`config.mk`:
```
export PLATFORM = ihp-sg13g2
export DESIGN_NAME = lumi_crdt
export DESIGN_NICKNAME = d
export VERILOG_FILES = /design/src/rtl/lumi_crdt_pkg.sv /design/src/rtl/lumi_crdt_chan.sv /design/src/rtl/lumi_crdt.sv
export SDC_FILE = /design/constraint.sdc
export NUM_CORES = 1
export LEC_CHECK = 0
export ABC_AREA = 1
export BUFFER_PORTS_ARGS = -buffer_cell sg13g2_buf_2
export CAP_MARGIN = 20
export CORE_AREA = 25 25 253 256
export DETAILED_ROUTE_END_ITERATION = 12
export DIE_AREA = 0 0 278 281
export PLACE_DENSITY_LB_ADDON = 0.15
export SLEW_MARGIN = 5
export SYNTH_ARGS = -nofsm -noshare
export SYNTH_HDL_FRONTEND = slang
export SYNTH_HIERARCHICAL = 1
export SYNTH_SLANG_ARGS = --single-unit
```
`constraint.sdc`:
```
create_clock -name clk -period 3.79 [get_ports clk]
set_input_delay 0.379 -clock clk [delete_from_list [all_inputs] [get_ports clk]]
set_output_delay 0.379 -clock clk [all_outputs]
set_load 0.01 [all_outputs]
```
`src/rtl/lumi_crdt_pkg.sv`:
```
// lumi_crdt_pkg: shared LUMI credit-flow types and constants.
// Revision: 1.0
`default_nettype none

package lumi_crdt_pkg;

  // Width of the per-transaction credit cost and per-cycle freed credits
  localparam int unsigned CRDT_CW = 8;

  typedef enum logic [1:0] {
    CRDT_IDLE = 2'd0,
    CRDT_WAIT = 2'd1,
    CRDT_SEND = 2'd2
  } crdt_state_t;

endpackage

`default_nettype wire

```
`src/rtl/lumi_crdt_chan.sv`:
```
// lumi_crdt_chan: one credit channel (remote limit, sent count, local freed count, perf counters).
// Revision: 1.0
`default_nettype none

module lumi_crdt_chan
  import lumi_crdt_pkg::*;
#(
  parameter int CRDTW = 16,
  parameter int CNTW  = 32
) (
  input  logic               clk,
  input  logic               nreset,
  input  logic               txen,
  input  logic               rxen_rise,
  input  logic [CRDTW-1:0]   rx_init,
  input  logic               tx_valid,
  input  logic [CRDT_CW-1:0] tx_crdt,
  output logic               tx_go,
  input  logic               rmt_valid,
  input  logic [CRDTW-1:0]   rmt_crdt,
  input  logic [CRDT_CW-1:0] rx_free,
  output logic [CRDTW-1:0]   rx_freed,
  output logic [CNTW-1:0]    navail_cnt,
  output logic [CNTW-1:0]    avail_cnt
);

  logic [CRDTW-1:0] tx_limit;
  logic [CRDTW-1:0] tx_sent;
  logic [CRDTW-1:0] avail;
  logic [CRDTW-1:0] need;

  // Cumulative counts wrap modulo 2^CRDTW, so the difference is the true headroom
  assign avail = tx_limit - tx_sent;
  assign need  = CRDTW'(tx_crdt);
  assign tx_go = txen & tx_valid & (avail >= need);

  always_ff @(posedge clk or negedge nreset) begin
    if (!nreset) begin
      tx_limit <= '0;
      tx_sent  <= '0;
    end else begin
      if (rmt_valid) tx_limit <= rmt_crdt;
      if (tx_go)     tx_sent  <= tx_sent + need;
    end
  end

  always_ff @(posedge clk or negedge nreset) begin
    if (!nreset) begin
      rx_freed <= '0;
    end else if (rxen_rise) begin
      rx_freed <= rx_init;
    end else begin
      rx_freed <= rx_freed + CRDTW'(rx_free);
    end
  end

  always_ff @(posedge clk or negedge nreset) begin
    if (!nreset) begin
      navail_cnt <= '0;
      avail_cnt  <= '0;
    end else begin
      if (txen && tx_valid && !tx_go && (navail_cnt != {CNTW{1'b1}}))
        navail_cnt <= navail_cnt + CNTW'(1);
      if (tx_go && (avail_cnt != {CNTW{1'b1}}))
        avail_cnt <= avail_cnt + CNTW'(1);
    end
  end

endmodule

`default_nettype wire

```
`src/rtl/lumi_crdt.sv`:
```
// lumi_crdt: LUMI link credit-flow engine; TX gating per channel plus periodic credit-update messages.
// Revision: 1.0
`default_nettype none

module lumi_crdt
  import lumi_crdt_pkg::*;
#(
  parameter int CRDTW = 16,
  parameter int CNTW  = 32
) (
  input  logic               clk,
  input  logic               nreset,
  input  logic               csr_txen,
  input  logic               csr_rxen,
  input  logic               csr_txcrdt_en,
  input  logic [15:0]        csr_txcrdt_intrvl,
  input  logic [CRDTW-1:0]   csr_rxcrdt_req_init,
  input  logic [CRDTW-1:0]   csr_rxcrdt_resp_init,
  input  logic               tx_req_valid,
  input  logic [CRDT_CW-1:0] tx_req_crdt,
  output logic               tx_req_go,
  input  logic               tx_resp_valid,
  input  logic [CRDT_CW-1:0] tx_resp_crdt,
  output logic               tx_resp_go,
  input  logic               rmt_crdt_valid,
  input  logic [CRDTW-1:0]   rmt_crdt_req,
  input  logic [CRDTW-1:0]   rmt_crdt_resp,
  input  logic [CRDT_CW-1:0] rx_req_free,
  input  logic [CRDT_CW-1:0] rx_resp_free,
  output logic               crdt_upd_valid,
  output logic [CRDTW-1:0]   crdt_upd_req,
  output logic [CRDTW-1:0]   crdt_upd_resp,
  input  logic               crdt_upd_ready,
  output logic [CNTW-1:0]    csr_req_txcrdt_navail,
  output logic [CNTW-1:0]    csr_resp_txcrdt_navail,
  output logic [CNTW-1:0]    csr_req_txcrdt_avail,
  output logic [CNTW-1:0]    csr_resp_txcrdt_avail
);

  crdt_state_t      state;
  logic [15:0]      timer;
  logic [15:0]      intrvl_eff;
  logic             upd_en;
  logic             rxen_q;
  logic             rxen_rise;
  logic [CRDTW-1:0] req_freed;
  logic [CRDTW-1:0] resp_freed;

  assign rxen_rise  = csr_rxen & ~rxen_q;
  assign upd_en     = csr_txcrdt_en & csr_txen;
  assign intrvl_eff = (csr_txcrdt_intrvl == 16'd0) ? 16'd1 : csr_txcrdt_intrvl;

  always_ff @(posedge clk or negedge nreset) begin
    if (!nreset) rxen_q <= 1'b0;
    else         rxen_q <= csr_rxen;
  end

  lumi_crdt_chan #(.CRDTW(CRDTW), .CNTW(CNTW)) u_req (
    .clk        (clk),
    .nreset     (nreset),
    .txen       (csr_txen),
    .rxen_rise  (rxen_rise),
    .rx_init    (csr_rxcrdt_req_init),
    .tx_valid   (tx_req_valid),
    .tx_crdt    (tx_req_crdt),
    .tx_go      (tx_req_go),
    .rmt_valid  (rmt_crdt_valid),
    .rmt_crdt   (rmt_crdt_req),
    .rx_free    (rx_req_free),
    .rx_freed   (req_freed),
    .navail_cnt (csr_req_txcrdt_navail),
    .avail_cnt  (csr_req_txcrdt_avail)
  );

  lumi_crdt_chan #(.CRDTW(CRDTW), .CNTW(CNTW)) u_resp (
    .clk        (clk),
    .nreset     (nreset),
    .txen       (csr_txen),
    .rxen_rise  (rxen_rise),
    .rx_init    (csr_rxcrdt_resp_init),
    .tx_valid   (tx_resp_valid),
    .tx_crdt    (tx_resp_crdt),
    .tx_go      (tx_resp_go),
    .rmt_valid  (rmt_crdt_valid),
    .rmt_crdt   (rmt_crdt_resp),
    .rx_free    (rx_resp_free),
    .rx_freed   (resp_freed),
    .navail_cnt (csr_resp_txcrdt_navail),
    .avail_cnt  (csr_resp_txcrdt_avail)
  );

  // A pending message is always completed before the FSM honours a disable
  always_ff @(posedge clk or negedge nreset) begin
    if (!nreset) begin
      state          <= CRDT_IDLE;
      timer          <= '0;
      crdt_upd_valid <= 1'b0;
      crdt_upd_req   <= '0;
      crdt_upd_resp  <= '0;
    end else begin
      case (state)
        CRDT_IDLE: begin
          if (upd_en) begin
            state <= CRDT_WAIT;
            timer <= intrvl_eff;
          end
        end
        CRDT_WAIT: begin
          if (!upd_en) begin
            state <= CRDT_IDLE;
          end else begin
            timer <= timer - 16'd1;
            if (timer == 16'd1) begin
              state          <= CRDT_SEND;
              crdt_upd_valid <= 1'b1;
              crdt_upd_req   <= req_freed;
              crdt_upd_resp  <= resp_freed;
            end
          end
        end
        CRDT_SEND: begin
          if (crdt_upd_ready) begin
            crdt_upd_valid <= 1'b0;
            if (upd_en) begin
              state <= CRDT_WAIT;
              timer <= intrvl_eff;
            end else begin
              state <= CRDT_IDLE;
            end
          end
        end
        default: begin
          state          <= CRDT_IDLE;
          crdt_upd_valid <= 1'b0;
        end
      endcase
    end
  end

endmodule

`default_nettype wire
```
* Word-level counts from Yosys, hierarchy flattened
Index checks and enable logic that the tools add are counted.
** Cells by class
- Equality and inequality tests :: 12
- Muxes and demuxes :: 17
- Bitwise gates (word level) :: 8
- Reduce and logical (&&, ||, !) cells :: 17
- $add $sub $neg :: 11
- Order comparisons :: 2
** Operators by type and width (count)
- 32-bit by 1-bit adder with 32-bit output (second input constant) :: 4
- 32-bit inequality test (second input constant) :: 4
- 16-bit 2-to-1 mux :: 6
- 16-bit by 8-bit adder with 16-bit output :: 4
- 16-bit case mux with 3 select lines :: 1
- 16-bit by 8-bit greater-or-equal comparator with 1-bit output :: 2
- 16-bit subtractor :: 2
- 16-bit by 1-bit equality test with 1-bit output (second input constant) :: 1
- 16-bit zero test :: 1
- 16-bit by 1-bit subtractor with 16-bit output (second input constant) :: 1
- 3-bit AND reduction :: 3
- 1-bit logical AND :: 8
- 2-bit 2-to-1 mux :: 4
- 2-bit inequality test (second input constant) :: 4
- 1-bit bitwise AND :: 6
- 2-bit case mux with 3 select lines :: 1
- 1-bit 2-to-1 mux :: 4
- 4-bit AND reduction :: 1
- 3-bit inequality test (second input constant) :: 1
- 1-bit case mux with 3 select lines :: 1
- 3-bit nonzero test :: 1
- 2-bit by 1-bit equality test with 1-bit output (second input constant) :: 1
- 2-bit equality test (second input constant) :: 1
- 1-bit zero test :: 2
- other kinds (2) :: 3
** Storage, ports and cells
- Logic and storage cells :: 83
- Output and inout bits :: 163
- Bits in registers :: 276
- Input bits :: 121

* Depth between registers and ports, before layout
Gate-level depths: netlist of the first run.
- Depth after elaboration :: 6
- Gate-level depth with buffers :: 31
- Gate-level depth less buffers :: 27

* Cells and area by module
The synthesis of the first run kept the hierarchy.
** By module, submodules not included
- lumi_crdt_chan at u_resp :: area an instance 12784.2 um^2, times used 1, sequential area each 5486.7 um^2, cells each 900
- lumi_crdt_chan at u_req :: area an instance 12609.8 um^2, times used 1, sequential area each 5486.7 um^2, cells each 884
- lumi_crdt :: area an instance 4467.0 um^2, times used 1, sequential area each 2547.4 um^2, cells each 235

* Least setup slack after synthesis of the first run
OpenSTA, ideal clock, no wires.
- Path kind :: reg-to-reg
- From :: register u_resp.avail_cnt[0]
- To :: register u_resp.avail_cnt[20]
- Path slack :: 0.994 ns
- Stages on the path, launching flop included :: 27
- Data arrival time :: 2.677 ns
- Buffers on the path :: 4
- Cell sequence :: dfrbpq_1 nand2_1 nor2b_1 nand2_1 nor2b_2 nand2_1 nor2b_1 nand2_1 nor2b_1 nand2_1 nor2b_2 nand3_1 nor2b_2 nand2_1 nor2b_2 nand3_1 buf_4 nor3_2 nand4_1 nor3_2 nand4_1 buf_4 nand3_1 buf_4 buf_8 nand2_1 nand2_1
** Between the ends
- Longest elaborated chain between the ends :: 2
- Elaborated cells on any way between the ends :: 3
** RTL lines
- from (decl) :: line lumi_crdt_chan.sv:24 : output logic [CNTW-1:0] avail_cnt
- from (signal assigned) :: line lumi_crdt_chan.sv:65 : avail_cnt <= avail_cnt + CNTW'(1);
- parallel branches: the longest is 2 deep, another holds 32-bit by 1-bit adder with 32-bit output
Several ways; the timed one is not identified.
A chain may end at the register's enable or synchronous reset.

* Worst setup path in the final report of the first run
- From :: register u_req.avail_cnt[1]
- To :: register u_req.avail_cnt[8]
** Between the ends
- Longest elaborated chain between the ends :: 2
- Elaborated cells on any way between the ends :: 3
** RTL lines (line)
- from (decl) :: lumi_crdt_chan.sv:24
- from (signal assigned) :: lumi_crdt_chan.sv:65
- parallel branches: the longest is 2 deep, another holds 32-bit by 1-bit adder with 32-bit output
Several ways; the timed one is not identified.

==> results of run 1 <==
## state kept, by name (all words and copies together), names as in the netlist, 2 cells and up
signal             cells
timer                 16
u_resp/tx_sent        16
u_resp/navail_cnt     32
u_req/avail_cnt       32
u_req/tx_sent         16
crdt_upd_resp         16
u_req/navail_cnt      32
crdt_upd_req          16
u_resp/rx_freed       16
state                  2
u_req/tx_limit        16
u_resp/tx_limit       16
u_req/rx_freed        16
u_resp/avail_cnt      32
## worst max path at each step
stage / from / endpoint / slack [ps] / cells past startpoint
after detailed placement: u_req/avail_cnt[1] / u_req/avail_cnt[25] / 310 / 17
after global placement: u_req/avail_cnt[1] / u_req/avail_cnt[26] / 470 / 17
final: u_req/avail_cnt[1] / u_req/avail_cnt[8] / 410 / 18
after floorplan: u_resp/avail_cnt[0] / u_resp/avail_cnt[20] / 990 / 26
after CTS: u_resp/navail_cnt[0] / u_resp/navail_cnt[6] / 300 / 19
after global routing: u_req/navail_cnt[0] / u_req/navail_cnt[11] / 10 / 23
## metrics by stage
stage               instance area [um^2]  hold slack [ps]  power (mW)  instances  util [%]
floorplan                          29900              263        6.02       2019         -
global placement                   32300              276        6.41       2356      62.5
detailed placement                 32300              280        6.48       2356      62.5
CTS                                34300              133        9.06       2406      66.5
global route                       34400              121        9.43       2413      66.6
finish                             34400              170        9.04       2413      66.6
## final cells by class
type / instances / area [um^2] / share of cell area (%)
inverter: 178 / 976 / 2.84
sequential: 276 / 13500 / 39.3
clock inverter: 1 / 10.9 / 0.0317
clock buffer: 49 / 2030 / 5.90
multi-input combinational: 1474 / 14100 / 41.2
timing repair buffer: 435 / 3690 / 10.7
## per-layer routing
layer	up-vias	part of all wire (%)
Metal1	7521	-
Metal2	6446	53
Metal3	268	44
Metal4	0	2.8
Metal5	-	0
## cells in the mapped netlist (all sizes together), types with 5 or more instances
master	number
nand2	500
xor2	69
nand3	104
a21o	7
nor3	61
o21ai	119
nand2b	50
dfrbpq	276
nor2b	50
nor2	174
nand4	81
a21oi	75
inv	178
mux2	43
a22oi	11
buf	91
or2	5
xnor2	115
nor4	6
## report_power, final
part | total (mW) | internal, mW | switching, mW
Sequential | 4.77 | 4.51 | 0.268
Combinational | 1.69 | 0.748 | 0.944
Clock | 2.57 | 1.70 | 0.864
## timing repair
item	in CTS	in global routing
endpoints found under the setup margin	0	66
setup buffers	0	7
resized for setup	0	2
## cell families after synthesis
group	after synthesis	share of synthesized area, %
AO/OA/AOI/OAI	212	6.59
XOR/XNOR	184	8.94
buffers and inverters	269	7.35
flip-flops	276	45.3
multiplexers	43	2.61
AND/OR/NAND/NOR	1035	29.2
## cells in the final DEF, fill, tap and decap left out, drive strengths merged
| cell | count |
|---|---|
| nand4 | 81 |
| nand3 | 104 |
| buf | 484 |
| o21ai | 119 |
| a22oi | 11 |
| dfrbpq | 276 |
| xnor2 | 115 |
| mux2 | 43 |
| or2 | 5 |
| nand2b | 50 |
| a21oi | 75 |
| and2 | 2 |
| nand2 | 500 |
| nor4 | 6 |
| a21o | 7 |
| nand3b | 2 |
| nor2 | 174 |
| nor2b | 50 |
| nor3 | 61 |
| inv | 179 |
| xor2 | 69 |
## critical path, stage by stage, from the launching register on
cell,delay (ps)
dfrbpq_1,230
nand2_2,100
nor3_2,160
nand4_1,250
nor3_2,200
nand4_1,270
nor3_2,200
nand4_1,270
nor3_2,180
nand3_1,210
nor3_2,150
nand3_1,180
nor3_2,160
nand3_1,130
buf_4,110
buf_1,140
buf_1,180
nand4_1,90
nand2_1,50
==> impl_summary.log, run 1 <==
[metrics] yosys synthesis warning count: 5
[metrics] combined global-route utilization of all metal layers: 9.82%
[metrics] launch point of the worst hold path: csr_rxen
[metrics] routability cong.: 0.577
[metrics] Setup CP Type: flip-flop to flip-flop
[metrics] relative max-transition margin: 87.3%
[metrics] Fill cells: 2585
[metrics] via total after detailed routing: 14235
[metrics] Synth Register Bits: 276
[metrics] number of antenna violations at the first check in global routing: 0
[metrics] Routed WL: 59.8 mm
[metrics] area of the placeable core: 0.0516 mm^2
[metrics] clock-pin transition on the worst setup and hold timing paths: 20 ps
[metrics] Period Utilization, post-route: 89.2%
[metrics] Metal4 capacity usage during global routing: 0.249%
[metrics] DIE WIDTH: 278 um
[metrics] hold crit path type: primary input to flip-flop
[metrics] worst reg2reg path depth: 18
[metrics] wire length on Metal3: 26.4 mm
[metrics] routed via count divided by cell count: 5.90
[metrics] outcome: finished clean
[metrics] Slew @ Worst Pin: 319 ps
[metrics] average wire per cell in the routed design: 24.8 um
[metrics] Crit Path Max Fanout: 8
[metrics] IO Port Bufs: 283
[metrics] maximum clock insertion buffer count: 3
[metrics] required time of the worst setup path: 3970 ps
[metrics] most used flip-flop cell after synthesis: dfrbpq_1
[metrics] pwr/cell area: 263 mW/mm^2
[metrics] cell depth of the worst hold path: 1
[metrics] setup TNS after final layout: 0 ps
[metrics] maximum resistive drop on vdd: 5.07 mV
[metrics] effective utilization at floorplan: 57.9%
[metrics] top cells by area, synth: dfrbpq_1 (45%), nand2_1 (11%), xnor2_1 (5.6%)
[metrics] vias in the first global route: 14216
[metrics] setup slack after layout: 411 ps
[metrics] post-synth cell types: 30
[metrics] floorplan die height: 281 um
[metrics] pin count of the biggest net entering global routing: 9
[metrics] final hold vios: 0
[metrics] number of sinks handled by clock tree synthesis: 276
[metrics] unrepaired setup endpoints after global routing: no
[metrics] end point of the most critical hold path: rxen_q
[metrics] share of final-layout standard cells stronger than drive strength 1: 18.0%
[metrics] Final nets: 2530
[metrics] Metal2 usage in global routing: 24.2%
[metrics] worst setup slack after placement: 306 ps
[metrics] Tmin final: 3380 ps
[metrics] Achievable Freq: 296 MHz
[metrics] overall overflow remaining after global route: 0
[metrics] post-synthesis cell area: 0.0299 mm^2
[metrics] post-synthesis sequential area ratio: 45.3%
[metrics] placement row count: 60
[metrics] setup slack of the most critical reg-to-reg path: 410 ps
[metrics] share of Yosys cell area claimed by the top area cell type: 45.3%
[metrics] Critical Path Start Type: flip-flop
[metrics] number of nets with antenna violations after routing: 0
[metrics] clock tree from TritonCTS: built
[metrics] clock buffer count from CTS: 44
[metrics] Root Buffer Master: buf_8
[metrics] Final Max Slew Viols: 0
[metrics] detailed-routed wire length on Metal4: 1.70 mm
[metrics] setup violation total in the final timing report: 0
[metrics] CTS hold repair buffers: 0
[metrics] wl on Metal2: 31.7 mm
[metrics] tap cell instance count: 0
[metrics] Die ar.: 0.0781 mm^2
[metrics] DR DRC count: 0
[metrics] clock skew: 7.12 ps
[metrics] GRT Max-Usage Layer: Metal2
[metrics] Metal3 track utilization from global routing: 15.7%
[metrics] type of element capturing the critical path: flip-flop
[metrics] Mapped Nets: 2140
[metrics] Worst Path Arrival: 3560 ps
[metrics] number of search-and-repair iterations in the first detailed-routing pass: 4
[metrics] area added between synthesis and finish: 15.1%
[metrics] r2r startpoint: u_req/avail_cnt[1]
[metrics] pins over their fanout limit: 0
[metrics] reg2reg end: u_req/avail_cnt[8]
[metrics] dominant cell type by area after synthesis: dfrbpq_1
[metrics] H-tree Lvls: 3
[metrics] number of DRC markers in iteration 0: 760
[metrics] clock latency of the later-clocked register in the worst-skew pair: 300 ps
[metrics] number of violations of the max-capacitance limit: 0
[metrics] synthesized area divided by synthesized cell count: 14.8 um^2
[metrics] global-route wire length before repair: 93.0 mm
[metrics] number of antenna cells inserted: 0
[metrics] Leak: 1280 nW
[metrics] HPWL after detailed placement: 48.0 mm
[metrics] synthesized netlist cell count: 2019
[metrics] I/O pins: 284
Note: power is estimated with default switching activity, not from simulation.
==> run 2, diff against run 1 <==
--- a/config.mk
+++ b/config.mk
@@ -11,7 +11,7 @@
 export CORE_AREA = 25 25 253 256
 export DETAILED_ROUTE_END_ITERATION = 12
 export DIE_AREA = 0 0 278 281
-export PLACE_DENSITY_LB_ADDON = 0.15
+export PLACE_DENSITY_LB_ADDON = 0.1
 export SLEW_MARGIN = 5
 export SYNTH_ARGS = -nofsm -noshare
 export SYNTH_HDL_FRONTEND = slang
==> run 2 against run 1 <==
Compared with the run above: sequential power about the same; clock power about the same; flip-flop and latch count unchanged; utilization up 0.060 points; register-to-register slack worse by 210 ps; cell count up 0.12%; die area unchanged.
==> impl_summary.log, run 2 (synthesized netlist as in run 1, its figures left out) <==
[metrics] HPWL after detailed placement: 49.0 mm
[metrics] share of final-layout standard cells stronger than drive strength 1: 18.1%
[metrics] number of nets with antenna violations after routing: 0
[metrics] Worst Path Arrival: 3780 ps
[metrics] Final Max Slew Viols: 0
[metrics] top library cells by usage in the layout, fill and taps aside: nand2_1 (434), buf_2 (289), dfrbpq_1 (276)
[metrics] Achievable Freq: 278 MHz
[metrics] routability cong.: 0.561
[metrics] total power consumption of the routed design: 9.06 mW
[metrics] number of search-and-repair iterations in the first detailed-routing pass: 5
[metrics] clock buffer count from CTS: 44
[metrics] setup slack after layout: 198 ps
[metrics] Period Utilization, post-route: 94.8%
[metrics] final hold vios: 0
[metrics] maximum resistive drop on vdd: 4.74 mV
[metrics] number of antenna cells inserted: 0
[metrics] clock tree from TritonCTS: built
[metrics] floorplan die height: 281 um
[metrics] pwr/cell area: 263 mW/mm^2
[metrics] I/O pins: 284
[metrics] overall overflow remaining after global route: 0
[metrics] wire length on Metal3: 27.0 mm
[metrics] Max stage delay cell, worst path: nand4_1
[metrics] Final Instance Count excl. Fillers: 2416
[metrics] wl on Metal2: 32.6 mm
[metrics] DIE WIDTH: 278 um
[metrics] detailed-routed wire length on Metal4: 1.62 mm
[metrics] number of antenna violations at the first check in global routing: 0
[metrics] area of the placeable core: 0.0516 mm^2
[metrics] clock skew: 16.7 ps
[metrics] pins over their fanout limit: 0
[metrics] dominant delay contributor by cell family on the critical path: simple AND/OR/NAND/NOR gates
[metrics] Crit Path Max Fanout: 8
[metrics] Tmin final: 3590 ps
[metrics] CTS hold repair buffers: 0
[metrics] Leak: 1270 nW
[metrics] placement row count: 60
[metrics] combined global-route utilization of all metal layers: 10.1%
[metrics] cell area after placement: 0.0323 mm^2
[metrics] IO Port Bufs: 283
[metrics] Routed WL: 61.3 mm
[metrics] slowest stage delay, CP: 260 ps
[metrics] worst setup slack after placement: 137 ps
[metrics] Fill cells: 2617
[metrics] setup violation total in the final timing report: 0
[metrics] type of element capturing the critical path: flip-flop
[metrics] number of cells after detailed placement: 2355
[metrics] Slew @ Worst Pin: 404 ps
[metrics] Root Buffer Master: buf_8
[metrics] Post-Route Utilization: 66.7%
[metrics] DR DRC count: 0
[metrics] area added between synthesis and finish: 15.2%
[metrics] pin count of the biggest net entering global routing: 9
[metrics] number of DRC markers in iteration 0: 794
[metrics] count of buffer and inverter cells on the critical path: 3
[metrics] number of sinks handled by clock tree synthesis: 276
[metrics] effective utilization at floorplan: 57.9%
[metrics] clock-pin transition on the worst setup and hold timing paths: 30 ps
[metrics] maximum clock insertion buffer count: 3
[metrics] required time of the worst setup path: 3970 ps
[metrics] relative max-transition margin: 83.9%
[metrics] H-tree Lvls: 3
[metrics] Die ar.: 0.0781 mm^2
[metrics] clock latency of the later-clocked register in the worst-skew pair: 310 ps
[metrics] average wire per cell in the routed design: 25.4 um
[metrics] via total after detailed routing: 14324
[metrics] Final nets: 2533
[metrics] tap cell instance count: 0
[metrics] routed via count divided by cell count: 5.93
[metrics] outcome: finished clean
[metrics] number of violations of the max-capacitance limit: 0
[metrics] leading cell type in the layout, fill and taps excluded: nand2_1
[metrics] Cell Chain, Critical Path: nand2_2 -> nor3_2 -> nand4_1 -> nor3_2 -> nand4_1 -> nor3_2 -> nand4_1 -> nor3_2 -> nand3_1 -> nor3_2 -> nand3_1 -> nor3_2 -> nand3_1 -> buf_4 -> nand3_1 -> buf_2 -> buf_1 -> nand2_2 -> nand2_1
[metrics] Critical Path Start Type: flip-flop
[metrics] post-route design area: 0.0344 mm^2
[metrics] Setup CP Type: flip-flop to flip-flop
[metrics] global-route wire length before repair: 95.4 mm
[metrics] cell mode on critical path: nor3_2
[metrics] vias in the first global route: 14431
[metrics] hold crit path type: primary input to flip-flop
run 2: cell count changes in the layout (fill, tap and decap cells not counted):
cell	delta
buf_1	+2
buf_2	+1
nor3_1	-1
nor3_2	+1
run 2: layout make-up:
class,count,area [um^2],area share [%]
Multi-Input combinational cell,1474,14200,41.1
Sequential cell,276,13500,39.3
Timing Repair Buffer,438,3710,10.8
Clock buffer,49,2030,5.89
Inverter,178,976,2.84
Clock inverter,1,10.9,0.0316
run 2: worst register-to-register path, stage delays in order, from the launching register on:
cell	delay, ps
dfrbpq_1	240
nand2_2	100
nor3_2	160
nand4_1	240
nor3_2	220
nand4_1	260
nor3_2	200
nand4_1	240
nor3_2	190
nand3_1	230
nor3_2	170
nand3_1	210
nor3_2	180
nand3_1	160
buf_4	120
nand3_1	60
buf_2	120
buf_1	250
nand2_2	90
nand2_1	50
run 2: worst paths after layout:
kind / to / cells past startpoint / slack, ps / from
min in group asynchronous: u_resp/rx_freed[9] / 2 / 540 / nreset
min reg2reg: timer[14] / 2 / 280 / timer[14]
max: u_req/avail_cnt[4] / 19 / 200 / u_req/avail_cnt[0]
min: rxen_q / 1 / 170 / csr_rxen
max in group asynchronous: u_resp/avail_cnt[28] / 5 / 2440 / nreset
max reg2reg: u_req/avail_cnt[4] / 19 / 200 / u_req/avail_cnt[0]
run 2: per-layer routing:
metal / GRT usage [%] / up-vias / share of wire [%]
Metal3: 16.3 / 263 / 44
Metal4: 0.276 / 8 / 2.6
Metal2: 24.6 / 6512 / 53
Metal5: 0 / - / 0.051
Metal1: - / 7541 / -
run 2: power breakdown:
part	switching, mW	internal (mW)
Sequential	0.270	4.51
Combinational	0.953	0.748
Clock	0.879	1.70
run 2: timing repair:
item,4_1_cts,5_1_grt
endpoints found under the setup margin,0,58
gates resized for setup,0,1
setup buffers,0,11
run 2: metrics by stage:
step                hold slack (ps)  TNS, ps
finish                          168        0
global placement                276        0
floorplan                       263        0
global route                    122    -83.9
CTS                             138        0
detailed placement              275        0
